File: src/rtl/sqrt_pkg.sv
// Shared constants, FSM state type and sizing helper for the sqrt_sched slice.
package sqrt_pkg;

    localparam int SQRT_W    = 21;
    localparam int SQRT_ITER = 11;

    typedef enum logic [1:0] {
        IDLE = 2'd0,
        CALC = 2'd1,
        DONE = 2'd2
    } sqrt_state_t;

    // Width of a counter that must hold 0..n-1, never narrower than one bit.
    function automatic int cnt_w(input int n);
        return (n > 1) ? $clog2(n) : 1;
    endfunction

endpackage

File: src/rtl/sqrt_sched_if.sv
// Request/result handshake bundle between sqrt_sched and its requesters and result sink.
interface sqrt_sched_if #(
    parameter int NREQ = 4,
    parameter int W    = 21,
    parameter int IDW  = $clog2(NREQ)
);

    logic [NREQ-1:0]   req_valid;
    logic [NREQ*W-1:0] req_x;
    logic [NREQ-1:0]   req_ready;
    logic              res_valid;
    logic [W-1:0]      res_y;
    logic [IDW-1:0]    res_id;
    logic              res_ready;
    logic              busy;

    modport master (
        output req_valid, req_x, res_ready,
        input  req_ready, res_valid, res_y, res_id, busy
    );

    modport slave (
        input  req_valid, req_x, res_ready,
        output req_ready, res_valid, res_y, res_id, busy
    );

endinterface

File: src/rtl/sqrt_iter_step.sv
// One combinational step of the bit-serial square-root engine: the single squarer and comparator.
module sqrt_iter_step
    import sqrt_pkg::*;
#(
    parameter int W    = SQRT_W,
    parameter int ITER = (W + 1) / 2,
    parameter int CW   = cnt_w(ITER)
) (
    input  logic [ITER-1:0] last,
    input  logic [CW-1:0]   i,
    input  logic [W-1:0]    x,
    output logic [ITER-1:0] next_last
);

    localparam int PW = 2 * ITER;

    logic [ITER-1:0] t;
    logic [PW-1:0]   t_sq;
    logic [PW-1:0]   x_ext;

    // Full-width square so the strict compare never sees a truncated product.
    always_comb begin
        t         = last | (ITER'(1) << i);
        t_sq      = PW'(t) * PW'(t);
        x_ext     = PW'(x);
        next_last = (t_sq < x_ext) ? t : last;
    end

endmodule

File: src/rtl/sqrt_sched.sv
// Shares one iterative integer square-root engine among NREQ requesters.
// Define SQRT_SCHED_RR_EN for round-robin arbitration; otherwise lowest index wins.
module sqrt_sched
    import sqrt_pkg::*;
#(
    parameter int NREQ = 4,
    parameter int W    = SQRT_W,
    parameter int ITER = (W + 1) / 2,
    parameter int IDW  = $clog2(NREQ)
) (
    input logic         clk,
    input logic         rst,
    sqrt_sched_if.slave bus
);

    localparam int CW = cnt_w(ITER);

    sqrt_state_t     state_q;
    sqrt_state_t     state_d;
    logic [CW-1:0]   i_q;
    logic [ITER-1:0] last_q;
    logic [ITER-1:0] next_last;
    logic [W-1:0]    x_q;
    logic [IDW-1:0]  id_q;

    logic            gnt_found;
    logic [IDW-1:0]  gnt_idx;
    logic            hs;

`ifdef SQRT_SCHED_RR_EN
    logic [IDW-1:0]  rr_ptr;

    // Search begins one past the last winner so every requester gets a turn.
    always_comb begin
        gnt_found = 1'b0;
        gnt_idx   = '0;
        for (int k = 0; k < NREQ; k++) begin
            if (!gnt_found && bus.req_valid[(int'(rr_ptr) + 1 + k) % NREQ]) begin
                gnt_found = 1'b1;
                gnt_idx   = IDW'((int'(rr_ptr) + 1 + k) % NREQ);
            end
        end
    end

    always_ff @(posedge clk or posedge rst) begin
        if (rst) begin
            rr_ptr <= IDW'(NREQ - 1);
        end else if (hs) begin
            rr_ptr <= gnt_idx;
        end
    end
`else
    always_comb begin
        gnt_found = 1'b0;
        gnt_idx   = '0;
        for (int k = 0; k < NREQ; k++) begin
            if (!gnt_found && bus.req_valid[k]) begin
                gnt_found = 1'b1;
                gnt_idx   = IDW'(k);
            end
        end
    end
`endif

    // A grant is only ever offered in IDLE, so offering it is the handshake.
    assign hs = (state_q == IDLE) && gnt_found;

    always_comb begin
        bus.req_ready = '0;
        if (hs) begin
            bus.req_ready[gnt_idx] = 1'b1;
        end
    end

    always_comb begin
        state_d = state_q;
        unique case (state_q)
            IDLE:    if (hs)            state_d = CALC;
            CALC:    if (i_q == '0)     state_d = DONE;
            DONE:    if (bus.res_ready) state_d = IDLE;
            default:                    state_d = IDLE;
        endcase
    end

    always_ff @(posedge clk or posedge rst) begin
        if (rst) begin
            state_q <= IDLE;
            i_q     <= '0;
        end else begin
            state_q <= state_d;
            if (hs) begin
                i_q <= CW'(ITER - 1);
            end else if (state_q == CALC && i_q != '0) begin
                i_q <= i_q - CW'(1);
            end
        end
    end

    // Operand, owner and accumulator carry no reset; outputs are gated by state instead.
    always_ff @(posedge clk) begin
        if (hs) begin
            x_q    <= bus.req_x[int'(gnt_idx) * W +: W];
            id_q   <= gnt_idx;
            last_q <= '0;
        end else if (state_q == CALC) begin
            last_q <= next_last;
        end
    end

    sqrt_iter_step #(
        .W    (W),
        .ITER (ITER),
        .CW   (CW)
    ) u_step (
        .last      (last_q),
        .i         (i_q),
        .x         (x_q),
        .next_last (next_last)
    );

    // Decodes of registered state only, so an abort clears them asynchronously.
    assign bus.res_valid = (state_q == DONE);
    assign bus.busy      = (state_q != IDLE);
    assign bus.res_y     = bus.res_valid ? W'(last_q) : '0;
    assign bus.res_id    = bus.res_valid ? id_q : '0;

endmodule

File: src/flat_wrapper.sv
// flat-port wrapper written by rule: the top's interface ports become plain ports
module sqrt_sched_flat import sqrt_pkg::*;
#(
    parameter int NREQ = 4,
    parameter int W    = SQRT_W,
    parameter int ITER = (W + 1) / 2,
    parameter int IDW  = $clog2(NREQ)
)
  (clk, rst, bus_req_valid, bus_req_x, bus_res_ready, bus_req_ready, bus_res_valid, bus_res_y, bus_res_id, bus_busy);
  sqrt_sched_if #(.NREQ(NREQ), .W(W), .IDW(IDW)) bus_i ();
  input logic clk;
  input logic rst;
  input wire logic [$bits(bus_i.req_valid)-1:0] bus_req_valid;
  input wire logic [$bits(bus_i.req_x)-1:0] bus_req_x;
  input wire logic [$bits(bus_i.res_ready)-1:0] bus_res_ready;
  output wire logic [$bits(bus_i.req_ready)-1:0] bus_req_ready;
  output wire logic [$bits(bus_i.res_valid)-1:0] bus_res_valid;
  output wire logic [$bits(bus_i.res_y)-1:0] bus_res_y;
  output wire logic [$bits(bus_i.res_id)-1:0] bus_res_id;
  output wire logic [$bits(bus_i.busy)-1:0] bus_busy;
  assign bus_i.req_valid = bus_req_valid;
  assign bus_i.req_x = bus_req_x;
  assign bus_i.res_ready = bus_res_ready;
  assign bus_req_ready = bus_i.req_ready;
  assign bus_res_valid = bus_i.res_valid;
  assign bus_res_y = bus_i.res_y;
  assign bus_res_id = bus_i.res_id;
  assign bus_busy = bus_i.busy;
  sqrt_sched #(.NREQ(NREQ), .W(W), .ITER(ITER), .IDW(IDW)) u_core (.clk(clk), .rst(rst), .bus(bus_i));
endmodule
File: config.mk
export PLATFORM = asap7
export DESIGN_NAME = sqrt_sched_flat
export DESIGN_NICKNAME = d
export VERILOG_FILES = /design/src/rtl/sqrt_pkg.sv /design/src/rtl/sqrt_sched_if.sv /design/src/rtl/sqrt_iter_step.sv /design/src/rtl/sqrt_sched.sv /design/src/flat_wrapper.sv
export SDC_FILE = /design/constraint.sdc
export NUM_CORES = 1
export LEC_CHECK = 0
export BUFFER_PORTS_ARGS = -buffer_cell BUFx4_ASAP7_75t_R
export CAP_MARGIN = 40
export CELL_PAD_IN_SITES_DETAIL_PLACEMENT = 0
export CELL_PAD_IN_SITES_GLOBAL_PLACEMENT = 1
export CORE_UTILIZATION = 40
export CORNER = TC
export CTS_BUF_LIST = BUFx8_ASAP7_75t_R BUFx16f_ASAP7_75t_R
export DETAILED_ROUTE_END_ITERATION = 10
export GPL_TIMING_DRIVEN = 0
export PLACE_DENSITY = 0.73
export RECOVER_POWER = 25
export SKIP_CTS_REPAIR_TIMING = 1
export SLEW_MARGIN = 20
export SYNTH_ARGS = -nofsm -noshare
export SYNTH_HDL_FRONTEND = slang
export SYNTH_SLANG_ARGS = --single-unit
File: constraint.sdc
# times in ps, capacitances in fF
create_clock -name clk -period 2900 [get_ports clk]
set_input_delay 145 -clock clk [delete_from_list [all_inputs] [get_ports clk]]
set_output_delay 145 -clock clk [all_outputs]
set_load 10 [all_outputs]
File: asap7_excerpts/config.mk
# Excerpt of asap7/config.mk
# A value set with ?= is a default, which the design's own settings replace.
export DONT_USE_CELLS          = *x1p*_ASAP7* *xp*_ASAP7*
export DONT_USE_CELLS          += SDF* ICG*
export IO_PLACER_H             ?= M4
export IO_PLACER_V             ?= M5
export MIN_ROUTING_LAYER       ?= M2
export MIN_CLK_ROUTING_LAYER   ?= M4
export MAX_ROUTING_LAYER       ?= M7
File: asap7_excerpts/tech.lef
# Excerpt of asap7/lef/asap7_tech_1x_201209.lef
LAYER M1
  TYPE ROUTING ;
  DIRECTION VERTICAL ;
  PITCH 0.036 ;
  WIDTH 0.018 ;
END M1
LAYER M2
  TYPE ROUTING ;
  DIRECTION HORIZONTAL ;
  WIDTH 0.018 ;
  PITCH 0.045 0.036 ;
END M2
LAYER M3
  TYPE ROUTING ;
  DIRECTION VERTICAL ;
  PITCH 0.036 ;
  WIDTH 0.018 ;
END M3
LAYER M4
  TYPE ROUTING ;
  DIRECTION HORIZONTAL ;
  PITCH 0.048 ;
  WIDTH 0.024 ;
END M4
LAYER M5
  TYPE ROUTING ;
  DIRECTION VERTICAL ;
  PITCH 0.048 ;
  WIDTH 0.024 ;
END M5
LAYER M6
  TYPE ROUTING ;
  DIRECTION HORIZONTAL ;
  PITCH 0.064 ;
  WIDTH 0.032 ;
END M6
LAYER M7
  TYPE ROUTING ;
  DIRECTION VERTICAL ;
  PITCH 0.064 ;
  WIDTH 0.032 ;
  TYPE ROUTING ;
  DIRECTION VERTICAL ;
END M7
# Excerpt of asap7/lef/asap7sc7p5t_28_R_1x_220121a.lef
SITE asap7sc7p5t
  CLASS CORE ;
  SIZE 0.054 BY 0.270 ;
END asap7sc7p5t
File: asap7_excerpts/setRC.tcl
# Excerpt of asap7/setRC.tcl
# Resistance in kohm and capacitance in fF, per um of wire. Final timing uses extracted values instead.
set_layer_rc -layer M2 -resistance 4.62311E-02 -capacitance 1.84542E-01
set_layer_rc -layer M3 -resistance 3.63251E-02 -capacitance 1.53955E-01
set_layer_rc -layer M4 -resistance 2.03083E-02 -capacitance 1.89434E-01
set_layer_rc -layer M5 -resistance 1.93005E-02 -capacitance 1.71593E-01
set_layer_rc -layer M6 -resistance 1.18619E-02 -capacitance 1.76146E-01
set_layer_rc -layer M7 -resistance 1.25311E-02 -capacitance 1.47030E-01
set_wire_rc -signal -resistance 3.23151E-02 -capacitance 1.73323E-01
set_wire_rc -clock -resistance 5.13971E-02 -capacitance 1.44549E-01
File: asap7_excerpts/cells.lib
/* Parts of the Liberty data used for synthesis and timing (excerpt, values as in the source). It
   holds, for a selection of cell families, the type with the most instances after synthesis (run
   1). Some cells of the worst setup path after synthesis (run 1) are included. Some of that path's
   arcs have their delay table, with only the index points near the path's slews and loads. Where
   several tables fit an arc's edges, the slowest sets its delay; tables that set no delay on this
   path are left out. Further tables are examples, with their first few index points only. All files
   have the units and conditions of the first. Everything else is left out. */
/* asap7/lib/NLDM/asap7sc7p5t_AO_RVT_TT_nldm_211120.lib.gz */
library (asap7sc7p5t_AO_RVT_TT_nldm_211120) {
  delay_model : table_lookup;
  capacitive_load_unit (1,ff);
  leakage_power_unit : "1pW";
  time_unit : "1ps";
  voltage_unit : "1V";
  nom_temperature : 25;
  nom_voltage : 0.7;
  operating_conditions (PVT_0P7V_25C) {
    process : 1;
    temperature : 25;
    voltage : 0.7;
  }
  lu_table_template (delay_template_7x7_x1) {
    variable_1 : input_net_transition;
    variable_2 : total_output_net_capacitance;
  }
  cell (AO211x2_ASAP7_75t_R) {
    area : 0.23328;
    pin (Y) {
      direction : output;
      function : "(A1 * A2) + (B) + (C)";
      timing () {
        related_pin : "C";
        timing_sense : positive_unate;
        timing_type : combinational;
        when : "(A1 * !A2 * !B)";
        cell_fall (delay_template_7x7_x1) {
          index_1 ("10, 20");
          index_2 ("1.44, 2.88, 5.76");
          values ( \
            "23.9031, 27.3672, 33.1034", \
            "26.8414, 30.2974, 36.0272" \
          );
        }
      }
    }
    pin (A1) {
      direction : input;
      capacitance : 0.904652;
      rise_capacitance : 0.889725;
      fall_capacitance : 0.904652;
    }
    pin (A2) {
      direction : input;
      capacitance : 0.85239;
      rise_capacitance : 0.844793;
      fall_capacitance : 0.85239;
    }
    pin (B) {
      direction : input;
      capacitance : 0.820134;
      rise_capacitance : 0.806436;
      fall_capacitance : 0.820134;
    }
    pin (C) {
      direction : input;
      capacitance : 0.859869;
      rise_capacitance : 0.859869;
      fall_capacitance : 0.858046;
    }
  }
  cell (AO21x1_ASAP7_75t_R) {
    area : 0.08748;
    leakage_power () {
      value : 121.333;
    }
    pin (Y) {
      direction : output;
      function : "(A1 * A2) + (B)";
    }
    pin (A1) {
      direction : input;
      capacitance : 0.556025;
      rise_capacitance : 0.556025;
      fall_capacitance : 0.547479;
    }
    pin (A2) {
      direction : input;
      capacitance : 0.57002;
      rise_capacitance : 0.57002;
      fall_capacitance : 0.56961;
    }
    pin (B) {
      direction : input;
      capacitance : 0.570737;
      rise_capacitance : 0.56451;
      fall_capacitance : 0.570737;
    }
  }
}
/* asap7/lib/NLDM/asap7sc7p5t_INVBUF_RVT_TT_nldm_220122.lib.gz */
library (asap7sc7p5t_INVBUF_RVT_TT_nldm_211120) {
  lu_table_template (delay_template_7x7_x1) {
    variable_1 : input_net_transition;
    variable_2 : total_output_net_capacitance;
  }
  cell (BUFx3_ASAP7_75t_R) {
    area : 0.08748;
    pin (Y) {
      direction : output;
      function : "A";
      timing () {
        related_pin : "A";
        timing_sense : positive_unate;
        timing_type : combinational;
        cell_rise (delay_template_7x7_x1) {
          index_1 ("10, 20, 40, 80");
          index_2 ("5.76, 11.52");
          values ( \
            "23.7218, 31.6066", \
            "26.961, 34.7612", \
            "32.3295, 40.228", \
            "39.5581, 47.4627" \
          );
        }
      }
    }
    pin (A) {
      direction : input;
      capacitance : 0.62959;
      rise_capacitance : 0.62959;
      fall_capacitance : 0.629566;
    }
  }
  cell (INVx1_ASAP7_75t_R) {
    area : 0.04374;
    leakage_power () {
      value : 51.1588;
    }
    pin (Y) {
      direction : output;
      function : "!A";
    }
    pin (A) {
      direction : input;
      capacitance : 0.619928;
      rise_capacitance : 0.619928;
      fall_capacitance : 0.619647;
    }
  }
}
/* asap7/lib/NLDM/asap7sc7p5t_OA_RVT_TT_nldm_211120.lib.gz */
library (asap7sc7p5t_OA_RVT_TT_nldm_211120) {
  lu_table_template (delay_template_7x7_x1) {
    variable_1 : input_net_transition;
    variable_2 : total_output_net_capacitance;
  }
  cell (OAI21x1_ASAP7_75t_R) {
    area : 0.11664;
    pin (Y) {
      direction : output;
      function : "(!A1 * !A2) + (!B)";
      timing () {
        related_pin : "B";
        timing_sense : negative_unate;
        timing_type : combinational;
        when : "(!A1 * A2)";
        cell_rise (delay_template_7x7_x1) {
          index_1 ("5, 10, 20, 40");
          index_2 ("0.72, 1.44, 2.88");
          values ( \
            "5.88369, 7.38164, 10.3578", \
            "7.60253, 9.22537, 12.1412", \
            "10.0604, 12.2765, 15.8883", \
            "13.3827, 16.5399, 21.5145" \
          );
        }
      }
    }
    pin (A1) {
      direction : input;
      capacitance : 1.1124;
      rise_capacitance : 1.1124;
      fall_capacitance : 1.09705;
    }
    pin (A2) {
      direction : input;
      capacitance : 0.952497;
      rise_capacitance : 0.952497;
      fall_capacitance : 0.952422;
    }
    pin (B) {
      direction : input;
      capacitance : 1.25069;
      rise_capacitance : 1.24855;
      fall_capacitance : 1.25069;
    }
  }
}
/* asap7/lib/NLDM/asap7sc7p5t_SIMPLE_RVT_TT_nldm_211120.lib.gz */
library (asap7sc7p5t_SIMPLE_RVT_TT_nldm_211120) {
  lu_table_template (delay_template_7x7_x1) {
    variable_1 : input_net_transition;
    variable_2 : total_output_net_capacitance;
  }
  power_lut_template (power_template_7x7_x1) {
    variable_1 : input_transition_time;
    variable_2 : total_output_net_capacitance;
  }
  cell (AND2x2_ASAP7_75t_R) {
    area : 0.08748;
    leakage_power () {
      value : 149.786;
    }
    pin (Y) {
      direction : output;
      function : "(A * B)";
    }
    pin (A) {
      direction : input;
      capacitance : 0.483326;
      rise_capacitance : 0.483326;
      fall_capacitance : 0.470103;
    }
    pin (B) {
      direction : input;
      capacitance : 0.526322;
      rise_capacitance : 0.526025;
      fall_capacitance : 0.526322;
    }
  }
  cell (AND3x1_ASAP7_75t_R) {
    area : 0.08748;
    pin (Y) {
      direction : output;
      function : "(A * B * C)";
      timing () {
        related_pin : "B";
        timing_sense : positive_unate;
        timing_type : combinational;
        cell_fall (delay_template_7x7_x1) {
          index_1 ("5, 10");
          index_2 ("0.72, 1.44");
          values ( \
            "14.5214, 17.1845", \
            "16.3601, 19.0343" \
          );
        }
      }
    }
    pin (A) {
      direction : input;
      capacitance : 0.589755;
      rise_capacitance : 0.589102;
      fall_capacitance : 0.589755;
    }
    pin (B) {
      direction : input;
      capacitance : 0.553015;
      rise_capacitance : 0.553015;
      fall_capacitance : 0.541101;
    }
    pin (C) {
      direction : input;
      capacitance : 0.55229;
      rise_capacitance : 0.55229;
      fall_capacitance : 0.539277;
    }
  }
  cell (FAx1_ASAP7_75t_R) {
    area : 0.20412;
    pin (CON) {
      direction : output;
      function : "(!A * !B) + (!A * !CI) + (!B * !CI)";
    }
    pin (SN) {
      direction : output;
      function : "(A * B * !CI) + (A * !B * CI) + (!A * B * CI) + (!A * !B * !CI)";
      timing () {
        related_pin : "CON";
        timing_sense : negative_unate;
        timing_type : combinational_rise;
        when : "(!A * !B * CI)";
        cell_rise (delay_template_7x7_x1) {
          index_1 ("40, 80");
          index_2 ("1.44, 2.88, 5.76");
          values ( \
            "27.3014, 36.4748, 53.2985", \
            "36.5068, 48.7636, 67.9296" \
          );
        }
      }
    }
    pin (A) {
      direction : input;
      capacitance : 1.82696;
      rise_capacitance : 1.82329;
      fall_capacitance : 1.82696;
    }
    pin (B) {
      direction : input;
      capacitance : 1.99671;
      rise_capacitance : 1.99586;
      fall_capacitance : 1.99671;
    }
    pin (CI) {
      direction : input;
      capacitance : 1.49446;
      rise_capacitance : 1.4923;
      fall_capacitance : 1.49446;
    }
  }
  cell (NAND2x1_ASAP7_75t_R) {
    area : 0.08748;
    leakage_power () {
      value : 91.2355;
    }
    pin (Y) {
      direction : output;
      function : "(!A) + (!B)";
      timing () {
        related_pin : "B";
        timing_sense : negative_unate;
        timing_type : combinational;
        cell_rise (delay_template_7x7_x1) {
          index_1 ("10, 20, 40");
          index_2 ("1.44, 2.88, 5.76, 11.52");
          values ( \
            "13.1686, 19.0423, 30.5922, 53.3917", \
            "16.7799, 22.6515, 34.1504, 57.0868", \
            "22.5123, 29.8862, 41.8162, 64.6018" \
          );
        }
      }
    }
    pin (A) {
      direction : input;
      capacitance : 0.990183;
      rise_capacitance : 0.990183;
      fall_capacitance : 0.953971;
    }
    pin (B) {
      direction : input;
      capacitance : 0.990331;
      rise_capacitance : 0.988843;
      fall_capacitance : 0.990331;
    }
  }
  cell (XNOR2x2_ASAP7_75t_R) {
    area : 0.16038;
    leakage_power () {
      value : 236.537;
    }
    pin (Y) {
      direction : output;
      function : "(A * B) + (!A * !B)";
      internal_power () {
        related_pin : "B";
        when : "!A";
        rise_power (power_template_7x7_x1) {
          index_1 ("5, 10, 20");
          index_2 ("1.44, 2.88");
          values ( \
            "0.489691, 0.497529", \
            "0.485732, 0.493245", \
            "0.479902, 0.487415" \
          );
        }
      }
    }
    pin (A) {
      direction : input;
      capacitance : 0.972655;
      rise_capacitance : 0.968393;
      fall_capacitance : 0.972655;
    }
    pin (B) {
      direction : input;
      capacitance : 0.940348;
      rise_capacitance : 0.940348;
      fall_capacitance : 0.83577;
    }
  }
}
* Use of the excerpt's cells after synthesis (run 1)
** Cells by type
- INVx1 :: number 85, total area 3.718 µm²
- NAND2x1 :: number 64, total area 5.599 µm²
- AND2x2 :: number 57, total area 4.986 µm²
- AO21x1 :: number 50, total area 4.374 µm²
- XNOR2x2 :: number 49, total area 7.859 µm²
- FAx1 :: number 40, total area 8.165 µm²
- AND3x1 :: number 28, total area 2.449 µm²
- OAI21x1 :: number 13, total area 1.516 µm²
- AO211x2 :: number 5, total area 1.166 µm²
- BUFx3 :: number 3, total area 0.262 µm²
- types not in the excerpt (39) :: number 406, total area 55.666 µm²
- all cells :: number 800, total area 95.761 µm²

* Slew, load and delay along the worst setup path after synthesis (run 1)
No wires, ideal clock.
** Launch
- Path type :: register to register
- Clock arrival at the launching flip-flop :: 0.0 ps
** Arc by arc
- DFFASRHQNx1 :: arc CLK -> QN, transitions rise -> rise, input slew 0.0 ps, load capacitance 2.70 fF, arc delay 62.2 ps
- BUFx3 :: arc A -> Y, transitions rise -> rise, input slew 37.7 ps, load capacitance 7.00 fF, arc delay 33.4 ps
- INVx1 :: arc A -> Y, transitions rise -> fall, input slew 25.1 ps, load capacitance 2.84 fF, arc delay 19.8 ps
- OR4x1 :: arc A -> Y, transitions fall -> fall, input slew 24.0 ps, load capacitance 0.53 fF, arc delay 35.0 ps
- BUFx2 :: arc A -> Y, transitions fall -> fall, input slew 12.8 ps, load capacitance 5.38 fF, arc delay 28.8 ps
- NAND2x1 :: arc B -> Y, transitions fall -> rise, input slew 22.4 ps, load capacitance 4.01 fF, arc delay 28.1 ps
- AND2x2 :: arc B -> Y, transitions rise -> rise, input slew 44.2 ps, load capacitance 2.95 fF, arc delay 33.7 ps
- FAx1 :: arc A -> CON, transitions rise -> fall, input slew 19.0 ps, load capacitance 3.92 fF, arc delay 37.1 ps
- FAx1 :: arc CON -> SN, transitions fall -> rise, input slew 61.0 ps, load capacitance 2.62 fF, arc delay 40.9 ps
- FAx1 :: arc B -> CON, transitions rise -> fall, input slew 82.8 ps, load capacitance 2.10 fF, arc delay 46.2 ps
- FAx1 :: arc CON -> SN, transitions fall -> rise, input slew 52.8 ps, load capacitance 2.00 fF, arc delay 34.2 ps
- FAx1 :: arc B -> CON, transitions rise -> fall, input slew 70.5 ps, load capacitance 0.62 fF, arc delay 31.3 ps
- (+7 left out)
- OR2x2 :: arc A -> Y, transitions fall -> fall, input slew 20.0 ps, load capacitance 1.06 fF, arc delay 26.4 ps
- OA31x2 :: arc A3 -> Y, transitions fall -> fall, input slew 10.0 ps, load capacitance 1.25 fF, arc delay 24.4 ps
- OAI21x1 :: arc B -> Y, transitions fall -> rise, input slew 12.7 ps, load capacitance 2.79 fF, arc delay 13.0 ps
- AND4x1 :: arc D -> Y, transitions rise -> rise, input slew 31.7 ps, load capacitance 1.39 fF, arc delay 37.5 ps
- AOI211x1 :: arc B -> Y, transitions rise -> fall, input slew 20.6 ps, load capacitance 1.72 fF, arc delay 17.0 ps
- AO21x1 :: arc B -> Y, transitions fall -> fall, input slew 33.7 ps, load capacitance 2.03 fF, arc delay 32.9 ps
- AND2x4 :: arc A -> Y, transitions fall -> fall, input slew 18.6 ps, load capacitance 1.62 fF, arc delay 22.9 ps
- AND3x1 :: arc B -> Y, transitions fall -> fall, input slew 7.8 ps, load capacitance 0.54 fF, arc delay 14.9 ps
- OA222x2 :: arc C1 -> Y, transitions fall -> fall, input slew 7.8 ps, load capacitance 0.86 fF, arc delay 30.8 ps
- AO211x2 :: arc C -> Y, transitions fall -> fall, input slew 11.7 ps, load capacitance 2.21 fF, arc delay 26.3 ps
- AOI21x1 :: arc A1 -> Y, transitions fall -> rise, input slew 13.3 ps, load capacitance 3.10 fF, arc delay 21.4 ps
- OA211x2 :: arc A2 -> Y, transitions rise -> rise, input slew 34.7 ps, load capacitance 0.56 fF, arc delay 31.6 ps
** At the end point
- Data arrival time :: 954.4 ps
- Required time :: 2879.8 ps
- Slack :: 1925.4 ps

==> impl_results.md, run 1 <==
- Synth area leader: DFFHQNx1
- CP endpoint kind: flip-flop
- # DRC: 0
- N_diodes: 0
- Leading post-synthesis cells by cell area: DFFHQNx1 10%, FAx1 8.5%, XNOR2x2 8.2%
- Count of final setup violators: 0
- Slowest-stage cell, CP: FAx1
- Seq/Total Area, Yosys: between 10% and 20%
- Detail Placement HPWL: 1.98 mm
- CTS tree: built
- Share of layout cells above drive strength 1: 47.2%
- Initial drt markers: 175
- Layout Skew: ~3.5 ps
- Startpoint Class: flip-flop
- #FFs+latches synth: 40
- Wirelength per Cell: 2.22 um
- Min cycle time layout: 1092 ps
- Largest stage delay on the critical path: 93 ps
- Drt total wl: 2.32 mm
- Fmax: 915 MHz
- Worst Path Buf+Inv: 5
- Sw Pwr: 0.111 mW
- Die Y: 17.5 um
- Crit Reg-Reg Startpoint: u_core.i_q[3]
- Post-Syn Area: 95.8 um^2
- Fin nets: 1061
- Delay-heaviest family, CP: adder cells
- Largest net degree at the start of global routing: 13
- Clock sinks: 40
- Async set-reset flop share out of synthesis: 15.0%
- Worst path required time: 2943 ps
- DR vias: 7462
- IO Port Bufs: approximately 110
- Die outline width: 17.5 um
- Unrepaired setup endpoints after global routing: false
- Comb power frac: 78.6%
- Pre-Repair DR Iteration Count: 4
- Number of max-cap violations: 0
- Synthesis-to-layout area growth: 16.8%
- Hold Slack: between 50 and 60 ps
- Clock root buffer: BUFx8
- Syn Area/Cell: approximately 0.12 um^2
- Routability congestion estimate from global placement: 0.587
- WL M2: 928 um
- Prevailing post-synth register cell: DFFHQNx1
- M4 WL: around 170 um
- Grt ovf: 0
- R2R Setup Slk: around 1800 ps
- Worst min-delay path class: reg -> reg
- I/O Pins: between 100 and 150
- Flop pwr share: 15.9%
- Final hold vios: 0
- Starting Density: 40.3%
- Peak VDD IR: 0.000572 V
- Internal power consumption: 0.116 mW
- Top-area cell type share of the netlist area: 10.4%
- First-pass GRT wire length: around 3.6 mm
- CTS Buf Count: 5
- Worst skew pair latency: 50 ps
- Kind of critical path: reg -> reg
- Antenna Violating Nets Remaining: 0
- Syn. warnings: 1
- Rows: 57
- Vias per inst: 7.14
- Hold Path End: u_core.id_q[1]
- Pleak: 109 nW
- Power Density: a little over 2000 mW/mm^2
- CP dominant cell by count: FAx1
- Core area: around 240 um^2
- Worst r2r dst: u_core.last_q[3]
- Total routing usage reported by global routing: approximately a tenth
- CTS clock-pin slew for the worst setup and hold paths: 17 ps
- Worst Tran Pin Value: 145 ps
- Switching portion of total power: 48.8%
- Syn Inst Count: 800
- Final period util: a little under two fifths
- Fin Setup TNS: 0 ps
- Clock power share: 5.5%
- Area of the die: 305 um^2
- Rel. slew slack: 54.7%
- WP data arrival: 1136 ps
- Worst path depth: 26
- CTS H-tree lvls: 2
- Vias in the first global route: ~7100
- Worst hold start: u_core.id_q[1]
- Max Transition Viols Final: 0
- Max Root-Sink Buffers: 2
- CP Max Fanout: 10
- Yosys cell types: 49
- Hold depth: 1
- Total Power: 0.227 mW
- FF-to-FF path depth: 26
- M3 wire length: 1.11 mm
- Status: finished, final reports clean
## power groups by stage
stage               clock network [mW]  registers [mW]  logic [mW]
floorplan                            0          0.0351       0.157
global placement                     0          0.0368       0.179
detailed placement                   0          0.0368       0.179
CTS                             0.0126          0.0362       0.179
global route                    0.0132          0.0367       0.187
finish                          0.0124          0.0360       0.178
## per-layer routing
layer  part of all wire, %  global-route usage, %  up-vias
M1                       -                      -     2915
M7                       0                      0        -
M4                     7.3                   2.52       87
M3                      48                   18.5      359
M2                      40                   21.6     4101
M5                     4.7                   2.89        0
M6                       0                      0        0
## cells in the final DEF (no fill, tap or decap), types with 10 or more instances in the layout
cell / Yosys / routed
AND3x1: 28 / 28
OAI21x1: 13 / 13
AO31x2: 12 / 12
INVx1: 85 / 87
NAND2x1: 64 / 64
BUFx2: 42 / 42
XOR2x2: 26 / 26
OR2x2: 24 / 24
AND2x2: 57 / 57
XNOR2x2: 49 / 49
MAJx2: 22 / 22
DFFHQNx1: 34 / 34
TIELOx1: 1 / 10
AO32x1: 20 / 20
BUFx4: 0 / 109
OR3x1: 14 / 14
AOI21x1: 23 / 23
OA21x2: 29 / 29
OAI22x1: 16 / 16
NOR2x1: 35 / 35
AO21x1: 50 / 50
OA211x2: 27 / 27
FAx1: 40 / 40
## registers in the layout, summed over array words and instances, names as in the netlist
name            flops
u_core.state_q      2
u_core.x_q         21
u_core.i_q          4
u_core.last_q      11
u_core.id_q         2
## Yosys cell counts (3+ instances only)
master,instances
BUFx3,3
AND3x1,28
XOR2x2,26
DFFHQNx1,34
NAND2x1,64
OAI22x1,16
OA31x2,9
AO22x1,8
AO21x1,50
INVx1,85
MAJx2,22
AO32x1,20
AOI211x1,8
AO211x2,5
FAx1,40
OR2x2,24
OA21x2,29
AND2x2,57
OA211x2,27
NOR2x1,35
BUFx2,42
OAI21x1,13
AND5x1,3
DFFASRHQNx1,6
BUFx6f,3
AOI21x1,23
OR3x1,14
OR4x1,5
XNOR2x2,49
AND4x1,9
OA222x2,3
AO221x1,8
AO31x2,12
## worst max-delay path by stage
stage / start / end / slack, ps
final: u_core.i_q[3] / u_core.last_q[3] / 1808
after detailed placement: u_core.i_q[3] / u_core.last_q[3] / 1809
after global routing: u_core.i_q[3] / u_core.last_q[3] / 1762
after global placement: u_core.i_q[3] / u_core.last_q[5] / 1807
after floorplan: u_core.i_q[3] / u_core.last_q[3] / 1925
after CTS: u_core.i_q[3] / u_core.last_q[3] / 1802
## per-stage QoR
stage | util (%) | setup WS, ps | area [um^2] | instances
global placement | 46.6 | 1807 | 111 | 1037
detailed placement | 46.6 | 1809 | 111 | 1037
CTS | 47.1 | 1802 | 112 | 1045
finish | 47.1 | 1808 | 112 | 1045
global route | 47.1 | 1762 | 112 | 1045
floorplan | - | 1925 | 96.4 | 814
## cell families after synthesis
group,synth area share (%)
other,0.0914
adders and majority gates,11.5
DFF,12.7
xor gates and xnor gates,12.7
AOI/OAI and AO/OA,31.2
and+or+nand+nor,23.6
buffers and inverters,8.10
## area by class of cell
cell class,count,area [um^2]
fillers,1309,126
multi-input cells,621,75.7
flip-flops and latches,40,12.2
repair buffers,109,11.1
inverters,89,3.99
plain buffers,48,3.76
well taps,114,3.32
clock buffers,5,0.875
tie cells,16,0.700
clock inverters,3,0.190
Power figures use the tool's default switching activity.
==> run 2: changes to the inputs <==
==> constraint.sdc (replaced) <==
# times in ps, capacitances in fF
create_clock -name clk -period 1085 [get_ports clk]
set_input_delay 54.25 -clock clk [delete_from_list [all_inputs] [get_ports clk]]
set_output_delay 54.25 -clock clk [all_outputs]
set_load 10 [all_outputs]
==> run 2 against run 1 <==
Die area unchanged. Worst hold slack got worse by 40 ps. Combinational power increased to 2.8 times the previous value. Clock skew decreased by 0.24 ps. Largest power group unchanged. Global-route usage unchanged.
==> impl_results.md, run 2 (synthesis results as in run 1) <==
- Worst Tran Pin Value: 132 ps (was 145 ps)
- Pre-Repair DR Iteration Count: 4 (unchanged)
- Worst skew pair latency: 50 ps (about the same)
- Post-Layout Inst Area: 113 um^2 (was 112 um^2)
- CP dominant cell by count: FAx1 (unchanged)
- Synthesis-to-layout area growth: 17.6% (was 16.8%)
- CTS clock-pin slew for the worst setup and hold paths: 18 ps (was 17 ps)
- Starting Density: 40.3% (unchanged)
- Final period util: 96.1% (was 37.7%)
- Power Density: 5520 mW/mm^2 (was 2030 mW/mm^2)
- CTS H-tree lvls: 2 (unchanged)
- Area of the die: 305 um^2 (unchanged)
- Largest stage delay on the critical path: 79 ps (was 93 ps)
- WP data arrival: 1087 ps (was 1136 ps)
- N_diodes: 0 (unchanged)
- Grt ovf: 0 (unchanged)
- Biggest regs: u_core.x_q: 21 flops, u_core.last_q: 11 flops, u_core.i_q: 4 flops (unchanged)
- Detail Placement HPWL: 1.98 mm (unchanged)
- CP endpoint kind: flip-flop (unchanged)
- Number of flip-flops in the largest register: 21 (unchanged)
- Max Transition Viols Final: 0 (unchanged)
- Layout Skew: 3.31 ps (was 3.54 ps)
- Hold Slack: 17.1 ps (was 57.0 ps)
- Max Root-Sink Buffers: 2 (unchanged)
- Die Y: 17.5 um (unchanged)
- Post-route setup slack: 41.9 ps (was 1808 ps)
- Startpoint Class: flip-flop (unchanged)
- I/O Pins: 120 (unchanged)
- Routability congestion estimate from global placement: 0.587 (unchanged)
- Slowest-stage cell, CP: FAx1 (unchanged)
- Most frequent cells in the layout: 109 x BUFx4, 87 x INVx1, 63 x NAND2x1 (was 109 x BUFx4, 87 x INVx1, 64 x NAND2x1)
- Worst path required time: 1129 ps (was 2943 ps)
- Wirelength per Cell: 2.20 um (was 2.22 um)
- Clock root buffer: BUFx8 (unchanged)
- Core area: 238 um^2 (unchanged)
- Number of max-cap violations: 0 (unchanged)
- Biggest register: u_core.x_q (unchanged)
- Core Util, Final: 47.4% (was 47.1%)
- Rows: 57 (unchanged)
- Commonest non-fill, non-tap cell in the layout: BUFx4 (unchanged)
- Placed cell areas: 111 um^2 (unchanged)
- Initial drt markers: 145 (was 175)
- CTS tree: built (unchanged)
- Drt total wl: 2.32 mm (unchanged)
- Fin Setup TNS: 0 ps (unchanged)
- Delay-heaviest family, CP: adder cells (unchanged)
- Largest net degree at the start of global routing: 13 (unchanged)
- IO Port Bufs: 109 (unchanged)
- Kind of critical path: reg -> reg (unchanged)
- Antenna Violating Nets Remaining: 0 (unchanged)
- DR vias: 7538 (was 7462)
- # DRC: 0 (unchanged)
- Rel. slew slack: 58.8% (was 54.7%)
- Final hold vios: 0 (unchanged)
- Status: finished, final reports clean (unchanged)
- Fin nets: 1068 (was 1061)
- Worst min-delay path class: in -> reg (was reg -> reg)
- Clock sinks: 40 (unchanged)
- Vias per inst: 7.17 (was 7.14)
- Min cycle time layout: 1043 ps (was 1092 ps)
- Worst Path Buf+Inv: 6 (was 5)
- Total routing usage reported by global routing: 9.33% (unchanged)
- Peak VDD IR: 0.00176 V (was 0.000572 V)
- Share of layout cells above drive strength 1: 47.7% (was 47.2%)
- Pleak: 110 nW (was 109 nW)
- Setup WS pre-CTS: -5.52 ps (was 1809 ps)
- Count of final setup violators: 0 (unchanged)
- Fmax: 959 MHz (was 915 MHz)
- Unrepaired setup endpoints after global routing: false (unchanged)
- CTS Buf Count: 5 (unchanged)
- Vias in the first global route: 7066 (unchanged)
- Die outline width: 17.5 um (unchanged)
- R2R Setup Slk: 42 ps (was 1808 ps)
- CP Max Fanout: 10 (unchanged)
- First-pass GRT wire length: 3.64 mm (unchanged)
## run 2: cell types whose count changed in the layout (fill, tap and decap cells not counted), sizes merged
| cell | change |
|---|---|
| BUF | +7 |
## run 2: area by class of cell
class / count / area, um^2
tie: 16 / 0.700
multi-input combinational: 621 / 75.8
sequential: 40 / 12.2
buffer: 45 / 3.54
clock inverter: 3 / 0.190
clock buffer: 5 / 0.875
tap: 114 / 3.32
inverter: 89 / 3.99
fill: 1319 / 125
timing repair buffer: 119 / 12.0
## run 2: worst paths after layout
check,endpoint,depth (start not counted),from
max,u_core.last_q[9],27,u_core.i_q[2]
min,u_core.state_q[1],2,bus_res_ready
max reg2reg,u_core.last_q[9],27,u_core.i_q[2]
min reg2reg,u_core.id_q[1],1,u_core.id_q[1]
max in group asynchronous,u_core.i_q[1],2,rst
min in group asynchronous,u_core.state_q[0],2,rst
## run 2: per-layer routing
| layer | routed length (um) | track usage (%) | vias up |
|---|---|---|---|
| M7 | 0 | 0 | - |
| M6 | 0 | 0 | 0 |
| M5 | 107 | 2.89 | 0 |
| M4 | 166 | 2.52 | 87 |
| M3 | 1120 | 18.5 | 351 |
| M2 | 927 | 21.6 | 4171 |
| M1 | - | - | 2929 |
## run 2: stage by stage
| step | power (mW) | std cells |
|---|---|---|
| final | 0.622 | 1052 |
| after global routing | 0.650 | 1052 |
| after CTS | 0.610 | 1045 |
| after detailed placement | 0.577 | 1037 |
| after global placement | 0.576 | 1037 |
| after floorplan | 0.512 | 814 |
## run 2: power by group
part / switching [mW] / internal (mW)
sequential: 0.0176 / 0.0784
combinational: 0.265 / 0.227
clock: 0.0166 / 0.0167
total: 0.300 / 0.322
==> run 3: changes to the inputs <==
--- a/config.mk
+++ b/config.mk
@@ -20,4 +20,6 @@
 export SLEW_MARGIN = 20
 export SYNTH_ARGS = -nofsm -noshare
 export SYNTH_HDL_FRONTEND = slang
+export SYNTH_HIERARCHICAL = 1
+export SYNTH_MINIMUM_KEEP_SIZE = 0
 export SYNTH_SLANG_ARGS = --single-unit
==> run 3 against run 2 <==
Worst hold slack got worse by 1.2 ps. Fmax is 0.62% lower. Critical path depth is 1 higher. Wire length is 8.6% higher. Critical path type unchanged. Critical endpoint is now u_core/last_q[3].
==> impl_results.md, run 3 <==
- Fmax: 953 MHz (was 959 MHz)
- Commonest non-fill, non-tap cell in the layout: INVx1 (was BUFx4)
- Pre-Repair DR Iteration Count: 4 (unchanged)
- FILL cells: 1452 (was 1319)
- Count of final setup violators: 0 (unchanged)
- CTS clock-pin slew for the worst setup and hold paths: 20 ps (was 18 ps)
- CP dominant cell by count: FAx1 (unchanged)
- Clock sinks: 40 (unchanged)
- WP data arrival: 1096 ps (was 1087 ps)
- CTS tree: built (unchanged)
- Die outline width: 18.3 um (was 17.5 um)
- Most frequent cells in the layout: 120 x INVx1, 108 x BUFx4, 94 x AND2x2 (was 109 x BUFx4, 87 x INVx1, 63 x NAND2x1)
- IO Port Bufs: 108 (was 109)
- Non-filler instance count after layout: 1198 (was 1052)
- Final period util: 96.7% (was 96.1%)
- CTS Buf Count: 5 (unchanged)
- Most frequent cell after synthesis: INVx1 (unchanged)
- Seq/Total Area, Yosys: 11.5% (was 12.7%)
- Top-area cell type share of the netlist area: 9.38% (was 10.4%)
- Prevailing post-synth register cell: DFFHQNx1 (unchanged)
- Setup WS pre-CTS: -96.0 ps (was -5.52 ps)
- DP Cell Count: 1149 (was 1037)
- Leading post-synthesis cells by cell area: DFFHQNx1 9.4%, FAx1 8.3%, XNOR2x2 8.0% (was DFFHQNx1 10%, FAx1 8.5%, XNOR2x2 8.2%)
- #FFs+latches synth: 40 (unchanged)
- Syn Inst Count: 909 (was 800)
- Synth cell count leaders: 123 x INVx1, 94 x AND2x2, 75 x AND3x1 (was 85 x INVx1, 64 x NAND2x1, 57 x AND2x2)
- Detail Placement HPWL: 2.07 mm (was 1.98 mm)
- Vias per inst: 7.23 (was 7.17)
- Worst min-delay path class: in -> async (was in -> reg)
- Starting Density: 40.9% (was 40.3%)
- Die Y: 18.3 um (was 17.5 um)
- N_diodes: 0 (unchanged)
- Rel. slew slack: 58.0% (was 58.8%)
- M4 WL: 169 um (was 166 um)
- M3 wire length: 1.21 mm (was 1.12 mm)
- Synthesis-to-layout area growth: 19.4% (was 17.6%)
- Fin nets: 1213 (was 1068)
- CP endpoint kind: flip-flop (unchanged)
- Async set-reset flop share out of synthesis: 15.0% (unchanged)
- CP Max Fanout: 10 (unchanged)
- I/O Pins: 120 (unchanged)
- Synth area leader: DFFHQNx1 (unchanged)
- Biggest regs: u_core/x_q: 21 flops, u_core/last_q: 11 flops, u_core/i_q: 4 flops (was u_core.x_q: 21 flops, u_core.last_q: 11 flops, u_core.i_q: 4 flops)
- Worst Tran Pin Value: 134 ps (was 132 ps)
- Min cycle time layout: 1050 ps (was 1043 ps)
- Wirelength per Cell: 2.10 um (was 2.20 um)
- Syn. warnings: 34 (was 1)
- Post-route setup slack: 35.5 ps (was 41.9 ps)
- Slowest-stage cell, CP: FAx1 (unchanged)
- Total routing usage reported by global routing: 8.83% (was 9.33%)
- Layout Skew: 3.81 ps (was 3.31 ps)
- Number of flip-flops in the largest register: 21 (unchanged)
- WL M2: 1.00 mm (was 927 um)
- CTS H-tree lvls: 2 (unchanged)
- Post-Layout Inst Area: 126 um^2 (was 113 um^2)
- Largest stage delay on the critical path: 104 ps (was 79 ps)
- Initial drt markers: 194 (was 145)
- Worst skew pair latency: 51 ps (was 50 ps)
- # DRC: 0 (unchanged)
- Routability congestion estimate from global placement: 0.567 (was 0.587)
- Share of layout cells above drive strength 1: 51.6% (was 47.7%)
- Worst path required time: 1131 ps (was 1129 ps)
- Max Root-Sink Buffers: 2 (unchanged)
- Vias in the first global route: 7875 (was 7066)
- Startpoint Class: flip-flop (unchanged)
- Biggest register: u_core/x_q (was u_core.x_q)
- Syn Area/Cell: 0.116 um^2 (was 0.120 um^2)
- Drt total wl: 2.52 mm (was 2.32 mm)
- Max Transition Viols Final: 0 (unchanged)
- DR vias: 8659 (was 7538)
- Placed cell areas: 121 um^2 (was 111 um^2)
- Kind of critical path: reg -> reg (unchanged)
- Clock root buffer: BUFx8 (unchanged)
- Largest net degree at the start of global routing: 15 (was 13)
- Antenna Violating Nets Remaining: 0 (unchanged)
- Post-Syn Area: 106 um^2 (was 95.8 um^2)
- Yosys cell types: 49 (unchanged)
- Status: finished, final reports clean (unchanged)
- Area of the die: 333 um^2 (was 305 um^2)
- Core area: 258 um^2 (was 238 um^2)
- Number of max-cap violations: 0 (unchanged)
- Core Util, Final: 48.9% (was 47.4%)
- Rows: 59 (was 57)
- Grt ovf: 0 (unchanged)
- Final hold vios: 0 (unchanged)
- First-pass GRT wire length: 3.91 mm (was 3.64 mm)
run 3: cell types whose count changed after synthesis, moves of 9 or more:
cell,before,now
AND2x2,57,94
INVx1,85,123
OA22x2,1,23
OR3x1,14,26
NAND2x1,64,24
AO21x1,50,39
AND3x1,28,75
OAI22x1,16,3
BUFx2,42,55
AOI21x1,23,12
OA21x2,29,20
AO221x1,8,47
AO32x1,20,8
run 3: final timing paths:
| path | startpoint | end | slack, ps | depth (start not counted) |
|---|---|---|---|---|
| worst max register to register | u_core/i_q[3] | u_core/last_q[3] | 35 | 28 |
| worst max-delay path | u_core/i_q[3] | u_core/last_q[3] | 35 | 28 |
| worst min-delay path | rst | u_core/state_q[1] | 16 | 2 |
| max in group asynchronous | rst | u_core/i_q[1] | 1053 | 2 |
| worst min register to register | u_core/x_q[2] | u_core/x_q[2] | 68 | 2 |
| min in group clk | bus_res_ready | u_core/state_q[1] | 32 | 3 |
run 3: kinds of logic (layout without fill, tap and decap cells):
kind of cell,Yosys count,in the layout,synth area share [%]
buffers and inverters,196,353,10.7
DFF,40,40,11.5
AOI/OAI and AO/OA,219,219,28.1
adders and majority gates,71,71,11.8
xor gates and xnor gates,73,73,11.1
and+or+nand+nor,308,308,26.6
other,2,16,0.0828
run 3: worst max-delay path: cells and delay by family, from the launching register on:
family,cells,cell delay [ps]
buffers and inverters,6,138
adder cells (fa/ha/maj),6,337
AO/OA/AOI/OAI,8,245
AND/OR/NAND/NOR,5,158
XOR/XNOR,3,92
flip-flops,1,64
run 3: area by class of cell:
type / instances / area [um^2] / share of cell area (%)
sequential: 40 / 12.2 / 9.66
timing repair buffer: 151 / 14.8 / 11.8
tap: 118 / 3.44 / 2.73
clock inverter: 3 / 0.277 / 0.220
tie: 16 / 0.700 / 0.555
buffer: 67 / 5.93 / 4.70
inverter: 127 / 5.72 / 4.53
multi-input combinational: 671 / 82.2 / 65.2
clock buffer: 5 / 0.875 / 0.693
run 3: metrics by stage:
step	hold slack, ps	setup TNS [ps]
3_3_place_gp	67.3	-1022
4_1_cts	15.7	-1089
6_report	15.8	0
2_1_floorplan	45.8	0
5_1_grt	14.7	-51.1
3_5_place_dp	68.2	-1014
run 3: routing by layer:
metal	global-route usage (%)	share of wire, %	vias up
M1	-	-	3377
M2	21.3	40	4716
M3	17.3	48	460
M4	1.49	6.7	106
M5	3.03	5.2	0
M6	0	0	0
M7	0	0	-
Power of run 3 is not shown: default switching activity piles up to over one toggle a cycle in this logic, so the estimate is an artifact.
